`src/rtl/snake_pkg.sv`:
```
// Shared widths, apple reset position and controller state encoding for the snake game.
package snake_pkg;

  localparam int X_W = 10;
  localparam int Y_W = 9;

  localparam logic [X_W-1:0] APPLE_RST_X = 10'd70;
  localparam logic [Y_W-1:0] APPLE_RST_Y = 9'd90;

  typedef enum logic [1:0] {
    SAMPLE,
    ARMED,
    UPD_HI,
    UPD_LO
  } state_t;

endpackage

```
`src/rtl/box_hit.sv`:
```
// Combinational square-overlap test: hit when both |dx| and |dy| are below SIZE.
module box_hit
  import snake_pkg::*;
#(
  parameter int SIZE = 10
) (
  input  logic [X_W-1:0] a_x,
  input  logic [Y_W-1:0] a_y,
  input  logic [X_W-1:0] b_x,
  input  logic [Y_W-1:0] b_y,
  output logic           hit
);

  logic [X_W-1:0] dx;
  logic [Y_W-1:0] dy;

  // Subtract smaller from larger so the distance never wraps.
  always_comb begin
    dx  = (a_x >= b_x) ? (a_x - b_x) : (b_x - a_x);
    dy  = (a_y >= b_y) ? (a_y - b_y) : (b_y - a_y);
    hit = (32'(dx) < SIZE) && (32'(dy) < SIZE);
  end

endmodule

```
`src/rtl/apple_eat_ctrl.sv`:
```
// Apple consumer: latches generator X/Y, checks head collision on move ticks, requests a respawn.
// Optional macro APPLE_SPAWN_CHECK_EN rejects freshly sampled apples that land on the head.
module apple_eat_ctrl
  import snake_pkg::*;
#(
  parameter int APPLE_SIZE = 10,
  parameter int UPD_HOLD   = 4,
  parameter int SCORE_W    = 8
`ifdef APPLE_SPAWN_CHECK_EN
  ,
  parameter int MAX_RETRY  = 15
`endif
) (
  input  logic               VGA_clk,
  input  logic               rst_n,
  input  logic               enable,
  input  logic               move_tick,
  input  logic [X_W-1:0]     head_X,
  input  logic [Y_W-1:0]     head_Y,
  input  logic [X_W-1:0]     rand_X,
  input  logic [Y_W-1:0]     rand_Y,
  output logic               update,
  output logic [X_W-1:0]     apple_X,
  output logic [Y_W-1:0]     apple_Y,
  output logic               apple_valid,
  output logic               grow,
  output logic [SCORE_W-1:0] score
);

  localparam int CNT_W = $clog2(UPD_HOLD + 1);
  localparam logic [CNT_W-1:0] CNT_LAST = CNT_W'(UPD_HOLD - 1);

  state_t               state_reg, state_next;
  logic [CNT_W-1:0]     cnt_reg, cnt_next;
  logic                 update_reg, update_next;
  logic [X_W-1:0]       apple_x_reg, apple_x_next;
  logic [Y_W-1:0]       apple_y_reg, apple_y_next;
  logic                 valid_reg, valid_next;
  logic                 grow_reg, grow_next;
  logic [SCORE_W-1:0]   score_reg, score_next;
  logic [X_W-1:0]       chk_x;
  logic [Y_W-1:0]       chk_y;
  logic                 hit;

`ifdef APPLE_SPAWN_CHECK_EN
  localparam int RETRY_W = $clog2(MAX_RETRY + 1);
  logic [RETRY_W-1:0]   retry_reg, retry_next;

  // One comparator serves both checks: candidate sample in SAMPLE, live apple elsewhere.
  assign chk_x = (state_reg == SAMPLE) ? rand_X : apple_x_reg;
  assign chk_y = (state_reg == SAMPLE) ? rand_Y : apple_y_reg;
`else
  assign chk_x = apple_x_reg;
  assign chk_y = apple_y_reg;
`endif

  box_hit #(.SIZE(APPLE_SIZE)) u_box_hit (
    .a_x (head_X),
    .a_y (head_Y),
    .b_x (chk_x),
    .b_y (chk_y),
    .hit (hit)
  );

  always_ff @(posedge VGA_clk or negedge rst_n) begin
    if (!rst_n) begin
      state_reg   <= SAMPLE;
      cnt_reg     <= '0;
      update_reg  <= 1'b0;
      apple_x_reg <= APPLE_RST_X;
      apple_y_reg <= APPLE_RST_Y;
      valid_reg   <= 1'b0;
      grow_reg    <= 1'b0;
      score_reg   <= '0;
`ifdef APPLE_SPAWN_CHECK_EN
      retry_reg   <= '0;
`endif
    end else begin
      state_reg   <= state_next;
      cnt_reg     <= cnt_next;
      update_reg  <= update_next;
      apple_x_reg <= apple_x_next;
      apple_y_reg <= apple_y_next;
      valid_reg   <= valid_next;
      grow_reg    <= grow_next;
      score_reg   <= score_next;
`ifdef APPLE_SPAWN_CHECK_EN
      retry_reg   <= retry_next;
`endif
    end
  end

  always_comb begin
    state_next   = state_reg;
    cnt_next     = cnt_reg;
    update_next  = update_reg;
    apple_x_next = apple_x_reg;
    apple_y_next = apple_y_reg;
    valid_next   = valid_reg;
    grow_next    = 1'b0;
    score_next   = score_reg;
`ifdef APPLE_SPAWN_CHECK_EN
    retry_next   = retry_reg;
`endif
    case (state_reg)
      SAMPLE: begin
`ifdef APPLE_SPAWN_CHECK_EN
        if (hit && (retry_reg != RETRY_W'(MAX_RETRY))) begin
          retry_next = retry_reg + 1'b1;
        end else begin
          apple_x_next = rand_X;
          apple_y_next = rand_Y;
          valid_next   = 1'b1;
          state_next   = ARMED;
        end
`else
        apple_x_next = rand_X;
        apple_y_next = rand_Y;
        valid_next   = 1'b1;
        state_next   = ARMED;
`endif
      end
      ARMED: begin
        if (move_tick && enable && hit) begin
          grow_next   = 1'b1;
          if (score_reg != '1) score_next = score_reg + 1'b1;
          valid_next  = 1'b0;
          update_next = 1'b1;
          cnt_next    = '0;
          state_next  = UPD_HI;
        end
      end
      UPD_HI: begin
        if (cnt_reg == CNT_LAST) begin
          cnt_next    = '0;
          update_next = 1'b0;
          state_next  = UPD_LO;
        end else begin
          cnt_next = cnt_reg + 1'b1;
        end
      end
      UPD_LO: begin
        // Low phase gives the generator time to settle its new Y before resampling.
        if (cnt_reg == CNT_LAST) begin
          cnt_next   = '0;
          state_next = SAMPLE;
`ifdef APPLE_SPAWN_CHECK_EN
          retry_next = '0;
`endif
        end else begin
          cnt_next = cnt_reg + 1'b1;
        end
      end
      default: state_next = SAMPLE;
    endcase
  end

  assign update      = update_reg;
  assign apple_X     = apple_x_reg;
  assign apple_Y     = apple_y_reg;
  assign apple_valid = valid_reg;
  assign grow        = grow_reg;
  assign score       = score_reg;

endmodule

```
`config.mk`:
```
export PLATFORM = ihp-sg13g2
export DESIGN_NAME = apple_eat_ctrl
export DESIGN_NICKNAME = d
export VERILOG_FILES = /design/src/rtl/snake_pkg.sv /design/src/rtl/box_hit.sv /design/src/rtl/apple_eat_ctrl.sv
export SDC_FILE = /design/constraint.sdc
export NUM_CORES = 1
export LEC_CHECK = 0
export ABC_AREA = 1
export BUFFER_PORTS_ARGS = -buffer_cell sg13g2_buf_4
export CAP_MARGIN = 5
export CORE_ASPECT_RATIO = 2
export CORE_UTILIZATION = 55
export DETAILED_ROUTE_END_ITERATION = 6
export PLACE_DENSITY = 0.83
export SYNTH_ARGS = -nofsm -noshare
export SYNTH_HDL_FRONTEND = slang
export SYNTH_SLANG_ARGS = --single-unit
export TNS_END_PERCENT = 1
```
`constraint.sdc`:
```
create_clock -name VGA_clk -period 5.6 [get_ports VGA_clk]
set_input_delay 1.4 -clock VGA_clk [delete_from_list [all_inputs] [get_ports VGA_clk]]
set_output_delay 1.4 -clock VGA_clk [all_outputs]
set_load 0.005 [all_outputs]
```
==> run summary, run 1 <==
Maximum level of the CTS H-tree: 3
Clock root cell: sg13g2_buf_8
Origin of the critical flop-to-flop path: apple_Y[2]$_DFFE_PN0P_
VDD IR-drop max: 0.00227 V
Multiplexer share of the synthesized area: 3.25%
Largest net degree at the start of global routing: 9
Nets: 600
Count of buffers from port buffering: 71
Sequential fraction of design power: 55.2%
Largest register FFs: 10
Cell with the largest stage delay on the worst path: sg13g2_nand3_1
Drt first-iter violations: 200
IO Count: 72
Outcome: finished, final reports clean
Largest family of logic cells by synthesized area: simple AND/OR/NAND/NOR gates
Sw Ratio: 19.2%
Shortest clock period the worst path allows after layout: 3.39 ns
Type of origin of the critical path: primary input
Well-Tap Cells: 0
Required time of the critical path: 5.64 ns
Critical-path cell list: buf_4 -> inv_2 -> nand2_1 -> a21oi_1 -> nand2_2 -> nand2_2 -> nand2_2 -> nand2_2 -> nand2_2 -> nand2_2 -> nand2_2 -> buf_1 -> o21ai_1 -> nand2_1 -> xnor2_1 -> nor3_1 -> nand2_1 -> nor2_2 -> nand3_1 -> nand2_2 -> nand2_1 -> nand2_1
Util after Layout: 69.4%
Initial core utilization: 56.6%
Cell area after synthesis: 5580 µm²
HPWL reported at the end of detailed placement: 10600 µm
End point of the worst hold path: cnt_reg[2]$_DFFE_PN0P_
Most prevalent standard cell on the critical path: sg13g2_nand2_2
Number of remaining DRC errors: 0
Share of cells above drive strength 1: 27.8%
Post-cts sizing count: 0
Total die area: 18900 µm²
Commonest non-fill, non-tap cell in the layout: sg13g2_nand2_1
Largest delay contributor family on the critical path: simple AND/OR/NAND/NOR gates
FF+latch count, synth: 35
Worst min-delay path startpoint: cnt_reg[2]$_DFFE_PN0P_
Synth Net Count: 514
Share of the synthesized area in compound gates (AO/OA/AOI/OAI): 12.3%
Sink count of the clock tree: 35
Clock Path Buffers: 2
Transition time at the pin with the least slew margin: 0.252 ns
Fin Setup TNS: 0 ns
Post-CTS Hold Fix Bufs: 0
F_max: 295 MHz
Clock slew at the register clock pins of the worst setup and hold paths: 0.03 ns
Hold-critical path depth: 2
Total global routing track utilization: 9.60%
Setup WS pre-CTS: 2.10 ns
Static leakage: 231 nW
Share of the synthesized netlist area taken by xor and xnor gates: 5.20%
GR Overflow Total: 0
Number of max-capacitance violations reported: 0
Routed via count divided by cell count: 5.76
Area growth, synth to finish: 22.7%
Number of synthesis warnings: 1
Reg-to-reg slack, setup: 3.25 ns
Crit path capture type: flip-flop
HP Class: flip-flop to flip-flop
Rel. slew slack: 90.0%
Number of global-route vias before repair: 3036
Post-route antenna net violation count: 0
Maximum fanout along the worst path: 8
Number of standard cells after synthesis: 472
Post-route fraction of the period consumed by the critical path: 60.6%
Top library cells by usage in the layout, fill and taps aside: sg13g2_nand2_1, sg13g2_inv_1, sg13g2_buf_4, sg13g2_nor2_1, sg13g2_a21oi_1
Count of distinct cell types in the synthesized netlist: 28
Crit path setup slack, layout: 2.21 ns
Crit path kind: primary input to flip-flop
Wirelength per Cell: 22.0 µm
Portion of the post-synthesis area used by sequential elements: 30.7%
Total via count in the routed design: 3234
Pwr per Cell Area: 88.2 nW/µm²
Post-CTS repair timing setup buffer count: 0
Total cell area at the placement stage: 6610 µm²
Global-route wire length before repair: 19800 µm
Die span in y: 177 µm
Internal Pwr Total: 0.488 mW
Setup repair after global routing missed its margin: no
Standard-cell row count: 37
Average cell area after synthesis: 11.8 µm²
Number of antenna cells inserted: 0
Final max-slew violation count: 0
Worst path buffer plus inverter count: 3
Count of final setup violators: 0
Core ar.: 9870 µm²
Summed area of non-filler cells in the final layout: 6850 µm²
CTS tree: done
Total length of routed wires: 12300 µm
Number of clock buffers inserted by TritonCTS: 9
Worst Skew: 0.00239 ns
Final estimated routing congestion in global placement: 0.538
First-pass iteration count of the detailed router: 4
Synthesized-area fraction occupied by and/or/nand/nor cells: 39.1%
Share of total power in combinational logic: 13.5%
Initial antenna violation count: 0
R2R depth: 21
Pins over their fanout limit: 0
Maximum cell stage delay along the critical path: 0.21 ns
DIE WIDTH: 106 µm
Data arrival time at the worst-slack endpoint: 3.44 ns
Reg2Reg Capture Point: cnt_reg[1]$_DFFE_PN0P_
Clock latency reported for the late side of the worst-skew pair: 0.17 ns
Part of the total power dissipated in the clock network: 31.3%
Final count of hold timing violations: 0
Reported net switching power: 0.116 mW
tightest hold or removal path, stage by stage (launching register included):
cell and delay [ns]:
sg13g2_dfrbpq_1 0.18, sg13g2_inv_1 0.04, sg13g2_a21oi_1 0.03
worst max-delay path by stage:
stage               slack, ns  cells after the start                endpoint       from
floorplan                2.63                     21    score[1]$_DFFE_PN0P_  head_X[2]
global placement         2.17                     23    score[2]$_DFFE_PN0P_  head_X[7]
detailed placement       2.10                     25    score[5]$_DFFE_PN0P_  head_X[3]
CTS                      2.22                     22  cnt_reg[1]$_DFFE_PN0P_  head_Y[2]
global route             1.96                     25    score[1]$_DFFE_PN0P_  head_X[3]
finish                   2.21                     22  cnt_reg[1]$_DFFE_PN0P_  head_Y[2]
stage by stage:
stage / power (mW) / instances / hold WS, ns
5_1_grt: 0.626 / 561 / 0.300
4_1_cts: 0.605 / 561 / 0.273
3_3_place_gp: 0.415 / 547 / 0.256
2_1_floorplan: 0.385 / 472 / 0.246
3_5_place_dp: 0.417 / 547 / 0.267
6_report: 0.604 / 561 / 0.275
cells by family after synthesis:
| logic type | Yosys count |
|---|---|
| compound gates | 73 |
| simple gates | 249 |
| flops | 35 |
| mux | 10 |
| xor+xnor | 20 |
| buf+inv | 85 |
per-layer routing:
metal,track usage [%],up-vias,routed length (µm)
Metal1,-,1682,-
Metal2,29.2,1413,7440
Metal3,11.0,137,4090
Metal4,0.226,2,801
Metal5,0,-,2
power by group through the flow:
| stage | Clock (mW) | Sequential [mW] | Combinational [mW] |
|---|---|---|---|
| 5_1_grt | 0.201 | 0.333 | 0.0907 |
| 4_1_cts | 0.190 | 0.333 | 0.0815 |
| 3_3_place_gp | 0 | 0.336 | 0.0791 |
| 3_5_place_dp | 0 | 0.336 | 0.0812 |
| 6_report | 0.189 | 0.333 | 0.0817 |
| 2_1_floorplan | 0 | 0.336 | 0.0498 |
synth_stat cells:
cell / n / area share [%]
sg13g2_a21oi_1: 40 / 6.5
sg13g2_mux2_1: 10 / 3.3
sg13g2_xor2_1: 5 / 1.3
sg13g2_o21ai_1: 26 / 4.2
sg13g2_nand3_1: 33 / 5.4
sg13g2_a22oi_1: 3 / 0.58
sg13g2_xnor2_1: 15 / 3.9
sg13g2_nor2_1: 42 / 5.5
sg13g2_inv_2: 9 / 1.2
sg13g2_a21o_1: 3 / 0.68
sg13g2_nor2_2: 22 / 4.3
sg13g2_nand2b_1: 9 / 1.5
sg13g2_buf_1: 4 / 0.52
sg13g2_nand2_2: 39 / 7.6
sg13g2_a21oi_2: 1 / 0.26
sg13g2_nor2b_1: 10 / 1.6
sg13g2_inv_1: 69 / 6.7
sg13g2_dfrbpq_1: 35 / 31
sg13g2_nand4_1: 3 / 0.59
sg13g2_and2_1: 3 / 0.49
sg13g2_buf_2: 1 / 0.16
sg13g2_nor3_2: 1 / 0.29
sg13g2_nor3_1: 2 / 0.33
sg13g2_nand3b_1: 1 / 0.23
sg13g2_buf_8: 2 / 0.85
sg13g2_nand2b_2: 3 / 0.78
sg13g2_nor2b_2: 1 / 0.23
sg13g2_nand2_1: 80 / 10
cell type report:
cell class / count / area (µm²)
sequential: 35 / 1710
clock inverter: 5 / 27.2
inverter: 78 / 441
clock buffer: 9 / 212
timing repair buffer: 82 / 1110
fill: 531 / 3020
multi-input combinational: 352 / 3340
Note: power is estimated with default switching activity, not from simulation.
==> run 2, diff against run 1 <==
Clock period 5.6 ns to 3.35 ns, I/O delays scaled along.
==> run 2 against run 1 <==
  * Die area is the same
  * Worst setup slack lost 1.6 ns
  * Combinational power grew 66%
  * Sequential cell count is the same
  * Via count shrank 0.49%
  * Largest power group unchanged
==> run summary, run 2 (synthesis gave the netlist of run 1 again) <==
Outcome: finished, final reports clean
IO Count: 72
Final max-slew violation count: 0
Final instance count without filler cells: 561
Post-route antenna net violation count: 0
Transition time at the pin with the least slew margin: 0.249 ns
Top library cells by usage in the layout, fill and taps aside: sg13g2_nand2_1, sg13g2_inv_1, sg13g2_buf_4, sg13g2_nor2_1, sg13g2_a21oi_1
Pins over their fanout limit: 0
First-pass iteration count of the detailed router: 4
Largest net degree at the start of global routing: 9
Crit path capture type: flip-flop
VDD IR-drop max: 0.00426 V
Util after Layout: 69.4%
Total cell area at the placement stage: 6610 µm²
Clock slew at the register clock pins of the worst setup and hold paths: 0.03 ns
Summed area of non-filler cells in the final layout: 6850 µm²
Commonest non-fill, non-tap cell in the layout: sg13g2_nand2_1
Post-CTS repair timing setup buffer count: 0
Static leakage: 231 nW
Final estimated routing congestion in global placement: 0.539
Metal2 track demand over resource in global routing: 27.6%
Wirelength per Cell: 22.1 µm
Count of final setup violators: 0
DIE WIDTH: 106 µm
Worst Skew: 0.00281 ns
Total die area: 18900 µm²
Metal3 layer usage reported by global route: 11.2%
Pwr per Cell Area: 148 nW/µm²
Well-Tap Cells: 0
Clock latency reported for the late side of the worst-skew pair: 0.17 ns
Global-route Metal4 utilization: 1.16%
Rel. slew slack: 90.1%
Setup repair after global routing missed its margin: no
Routed via count divided by cell count: 5.74
Number of antenna cells inserted: 0
Number of clock buffers inserted by TritonCTS: 9
Data arrival time at the worst-slack endpoint: 2.83 ns
Total length of routed wires: 12400 µm
Final count of hold timing violations: 0
Standard-cell row count: 37
Post-cts sizing count: 0
Post-route fraction of the period consumed by the critical path: 83.1%
Initial antenna violation count: 0
Sink count of the clock tree: 35
Fin Setup TNS: 0 ns
Total global routing track utilization: 9.50%
Largest register FFs: 10
Global-route wire length before repair: 19600 µm
CTS tree: done
Initial core utilization: 56.6%
Total via count in the routed design: 3218
Share of cells above drive strength 1: 27.8%
Number of global-route vias before repair: 3022
Number of remaining DRC errors: 0
Area growth, synth to finish: 22.7%
Most heavily used metal layer in global routing: Metal2
HPWL reported at the end of detailed placement: 10500 µm
Type of origin of the critical path: primary input
Placed insts: 547
Core ar.: 9870 µm²
Maximum level of the CTS H-tree: 3
Nets: 600
Drt first-iter violations: 233
GR Overflow Total: 0
Number of max-capacitance violations reported: 0
Maximum fanout along the worst path: 8
Crit path kind: primary input to flip-flop
Clock root cell: sg13g2_buf_8
HP Class: flip-flop to flip-flop
Shortest clock period the worst path allows after layout: 2.78 ns
F_max: 359 MHz
Clock Path Buffers: 2
Worst slack on hold paths: 0.288 ns
Required time of the critical path: 3.40 ns
Count of buffers from port buffering: 71
Post-CTS Hold Fix Bufs: 0
Die span in y: 177 µm
## run 2: cell counts in the layout (fill, tap and decap cells not counted)
No cell type changed its count.
## run 2: worst paths after layout
| check | from | cells past startpoint | endpoint | slack (ns) |
|---|---|---|---|---|
| setup / recovery | head_X[3] | 25 | score[5]$_DFFE_PN0P_ | 0.57 |
| setup reg to reg | apple_X[2]$_DFFE_PN1P_ | 22 | score[5]$_DFFE_PN0P_ | 1.06 |
| min in group asynchronous | rst_n | 1 | score[0]$_DFFE_PN0P_ | 0.88 |
| max in group asynchronous | rst_n | 3 | apple_Y[8]$_DFFE_PN0P_ | 1.94 |
| hold / removal | cnt_reg[0]$_DFFE_PN0P_ | 1 | cnt_reg[0]$_DFFE_PN0P_ | 0.29 |
| hold reg to reg | cnt_reg[0]$_DFFE_PN0P_ | 1 | cnt_reg[0]$_DFFE_PN0P_ | 0.29 |
## run 2: per-stage QoR
step / worst slack (ns) / power, mW
after global routing: 0.291 / 1.04
after detailed placement: 0.400 / 0.696
after floorplan: 0.938 / 0.644
after CTS: 0.570 / 1.01
after global placement: 0.485 / 0.694
final: 0.567 / 1.01
## run 2: worst max-delay path: stages
cell and delay [ns]:
sg13g2_buf_4 0.07, sg13g2_inv_1 0.03, sg13g2_nand2_2 0.05, sg13g2_nand2_2 0.09, sg13g2_nor2_2 0.08, sg13g2_nand2_2 0.06
sg13g2_nand2_2 0.05, sg13g2_nand2_2 0.05, sg13g2_nand2_2 0.04, sg13g2_nand2_2 0.05, sg13g2_nand2_2 0.04, sg13g2_nand2_2 0.08
sg13g2_nand2_2 0.08, sg13g2_buf_1 0.18, sg13g2_nand2b_1 0.13, sg13g2_nand3_1 0.07, sg13g2_nand2_2 0.08, sg13g2_xnor2_1 0.10
sg13g2_nand2_2 0.07, sg13g2_nor2_2 0.05, sg13g2_nand3_1 0.14, sg13g2_nor2_2 0.07, sg13g2_nand3_1 0.20, sg13g2_nand2_1 0.08
sg13g2_nand2_1 0.06
## run 2: final cells by class
class,count,area (µm²)
inverter,78,441
sequential,35,1710
clock buffer,9,212
timing repair buffer,82,1110
multi-input combinational,352,3340
fill,530,3020
clock inverter,5,27.2
## run 2: where the power goes
group          switching, mW  internal, mW  total (mW)
logic                 0.0761        0.0599       0.136
registers            0.00289         0.554       0.557
clock network          0.116         0.201       0.317
## run 2: layer usage
metal / vias up / routed length (µm)
Metal5: - / 0
Metal4: 0 / 874
Metal3: 123 / 4180
Metal2: 1413 / 7350
Metal1: 1682 / -
==> run 3, diff against run 2 <==
Settings changed: CORE_UTILIZATION 55 to 52, PLACE_DENSITY 0.83 to 0.82.
Clock period 3.35 ns to 2.4 ns, I/O delays scaled along.
==> run 3 against run 2 <==
  * The flow now finishes with violations (negative setup slack)
  * Die area rose by 4.2%
  * Utilization up 3.3 points
  * Highest routed layer unchanged
  * Via count grew 10%
  * Clock skew about the same
  * Clock power rose by 37%
  * Sequential cell count unchanged
  * Critical path type unchanged
  * Register-to-register slack worse by 0.84 ns
  * Critical path depth grew 3
==> run summary, run 3 (synthesis gave the netlist of run 1 again) <==
Total length of routed wires: 13100 µm
Clock Path Buffers: 2
Fin Setup TNS: -0.232 ns
Maximum fanout along the worst path: 5
Setup repair after global routing missed its margin: yes
Pwr per Cell Area: 189 nW/µm²
Post-route fraction of the period consumed by the critical path: 102%
Worst Skew: 0.00244 ns
Standard-cell row count: 38
Initial core utilization: 53.3%
Worst min-delay path startpoint: cnt_reg[2]$_DFFE_PN0P_
Violated checks: negative setup slack
End point of the worst hold path: cnt_reg[2]$_DFFE_PN0P_
Crit path setup slack, layout: -0.0380 ns
Count of final setup violators: 7
Post-CTS Hold Fix Bufs: 0
Number of clock buffers inserted by TritonCTS: 9
Hold-critical path depth: 2
Final count of hold timing violations: 0
Sink count of the clock tree: 35
Outcome: finished with violations
Crit path kind: primary input to flip-flop
Drt first-iter violations: 283
Util after Layout: 72.6%
Maximum level of the CTS H-tree: 3
Final max-slew violation count: 0
Pins over their fanout limit: 0
R2R depth: 25
Total global routing track utilization: 8.94%
Commonest non-fill, non-tap cell in the layout: sg13g2_buf_1
HPWL reported at the end of detailed placement: 10800 µm
Data arrival time at the worst-slack endpoint: 2.48 ns
Global-route wire length before repair: 19900 µm
Type of origin of the critical path: primary input
HP Class: flip-flop to flip-flop
IO Count: 72
Reg2Reg Capture Point: score[2]$_DFFE_PN0P_
Core ar.: 10500 µm²
Well-Tap Cells: 0
Reg-to-reg slack, setup: 0.22 ns
Initial antenna violation count: 0
Rel. slew slack: 88.3%
Shortest clock period the worst path allows after layout: 2.44 ns
Cell with the largest stage delay on the worst path: sg13g2_xnor2_1
Clock latency reported for the late side of the worst-skew pair: 0.16 ns
First-pass iteration count of the detailed router: 4
Number of max-capacitance violations reported: 0
Crit path capture type: flip-flop
Transition time at the pin with the least slew margin: 0.294 ns
Final estimated routing congestion in global placement: 0.564
Number of global-route vias before repair: 3208
Total via count in the routed design: 3542
Clock root cell: sg13g2_buf_8
Maximum cell stage delay along the critical path: 0.14 ns
Origin of the critical flop-to-flop path: apple_X[2]$_DFFE_PN1P_
Post-route antenna net violation count: 0
Routed via count divided by cell count: 5.60
F_max: 410 MHz
Nets: 671
Setup WS pre-CTS: -0.159 ns
Largest register FFs: 10
Most prevalent standard cell on the critical path: sg13g2_nand2_2
Largest net degree at the start of global routing: 9
Static leakage: 238 nW
CTS tree: done
Top library cells by usage in the layout, fill and taps aside: sg13g2_buf_1, sg13g2_inv_1, sg13g2_buf_4, sg13g2_nand2_2, sg13g2_nand2_1
Number of remaining DRC errors: 0
Number of antenna cells inserted: 0
Required time of the critical path: 2.45 ns
DIE WIDTH: 108 µm
Clock slew at the register clock pins of the worst setup and hold paths: 0.03 ns
Total die area: 19600 µm²
Die span in y: 182 µm
VDD IR-drop max: 0.00567 V
Count of buffers from port buffering: 71
Share of cells above drive strength 1: 31.8%
Area growth, synth to finish: 36.4%
Wirelength per Cell: 20.8 µm
GR Overflow Total: 0
-- run 3: changes by cell type in the layout (fill, tap and decap cells not counted), sizes merged --
cell	change
buf	+71
-- run 3: worst max path at each step --
stage               startpoint              endpoint  slack, ns  cells past startpoint
CTS                  head_X[0]  score[2]$_DFFE_PN0P_      0.002                     24
global route         head_X[0]  score[3]$_DFFE_PN0P_      -0.19                     28
detailed placement   head_X[0]  score[2]$_DFFE_PN0P_      -0.16                     24
floorplan            head_X[2]  score[1]$_DFFE_PN0P_       0.23                     21
global placement     head_Y[2]  score[4]$_DFFE_PN0P_      -0.03                     22
finish               head_X[0]  score[2]$_DFFE_PN0P_      -0.04                     28
-- run 3: per-layer routing --
metal,routed length (µm),track usage (%),vias to the layer above
Metal1,-,-,1835
Metal2,7850,27.4,1553
Metal3,4320,10.4,154
Metal4,943,0.365,0
Metal5,0,0,-
-- run 3: repair_timing --
action	CTS	global route
endpoints found under the setup margin	0	15
gates resized for setup	0	45
setup buffers	0	21
endpoints found under the hold margin	0	0
-- run 3: power breakdown --
part | internal [mW] | switching [mW]
registers | 0.774 | 0.00398
clock network | 0.281 | 0.154
logic | 0.107 | 0.121
-- run 3: critical path, delay by kind of cell --
kind	cells	cell delay [ns]
AND/OR/NAND/NOR	20	1.15
buffers and inverters	6	0.52
XOR/XNOR	1	0.14
AO/OA/AOI/OAI	1	0.08
-- run 3: layout make-up --
cell class	instances	area [µm²]
Multi-Input combinational cell	352	3460
Fill cell	504	2870
Timing Repair Buffer	153	1750
Sequential cell	35	1710
Inverter	78	452
Clock buffer	9	212
Clock inverter	5	27.2
-- run 3: metrics by stage --
stage               instance area, µm²  cells  hold WS [ns]  total power [mW]
global route                      7610    632         0.300              1.49
finish                            7610    632         0.274              1.44
global placement                  7000    597         0.256             0.982
floorplan                         5580    472         0.246             0.899
CTS                               7240    611         0.276              1.42
detailed placement                7000    597         0.269             0.988
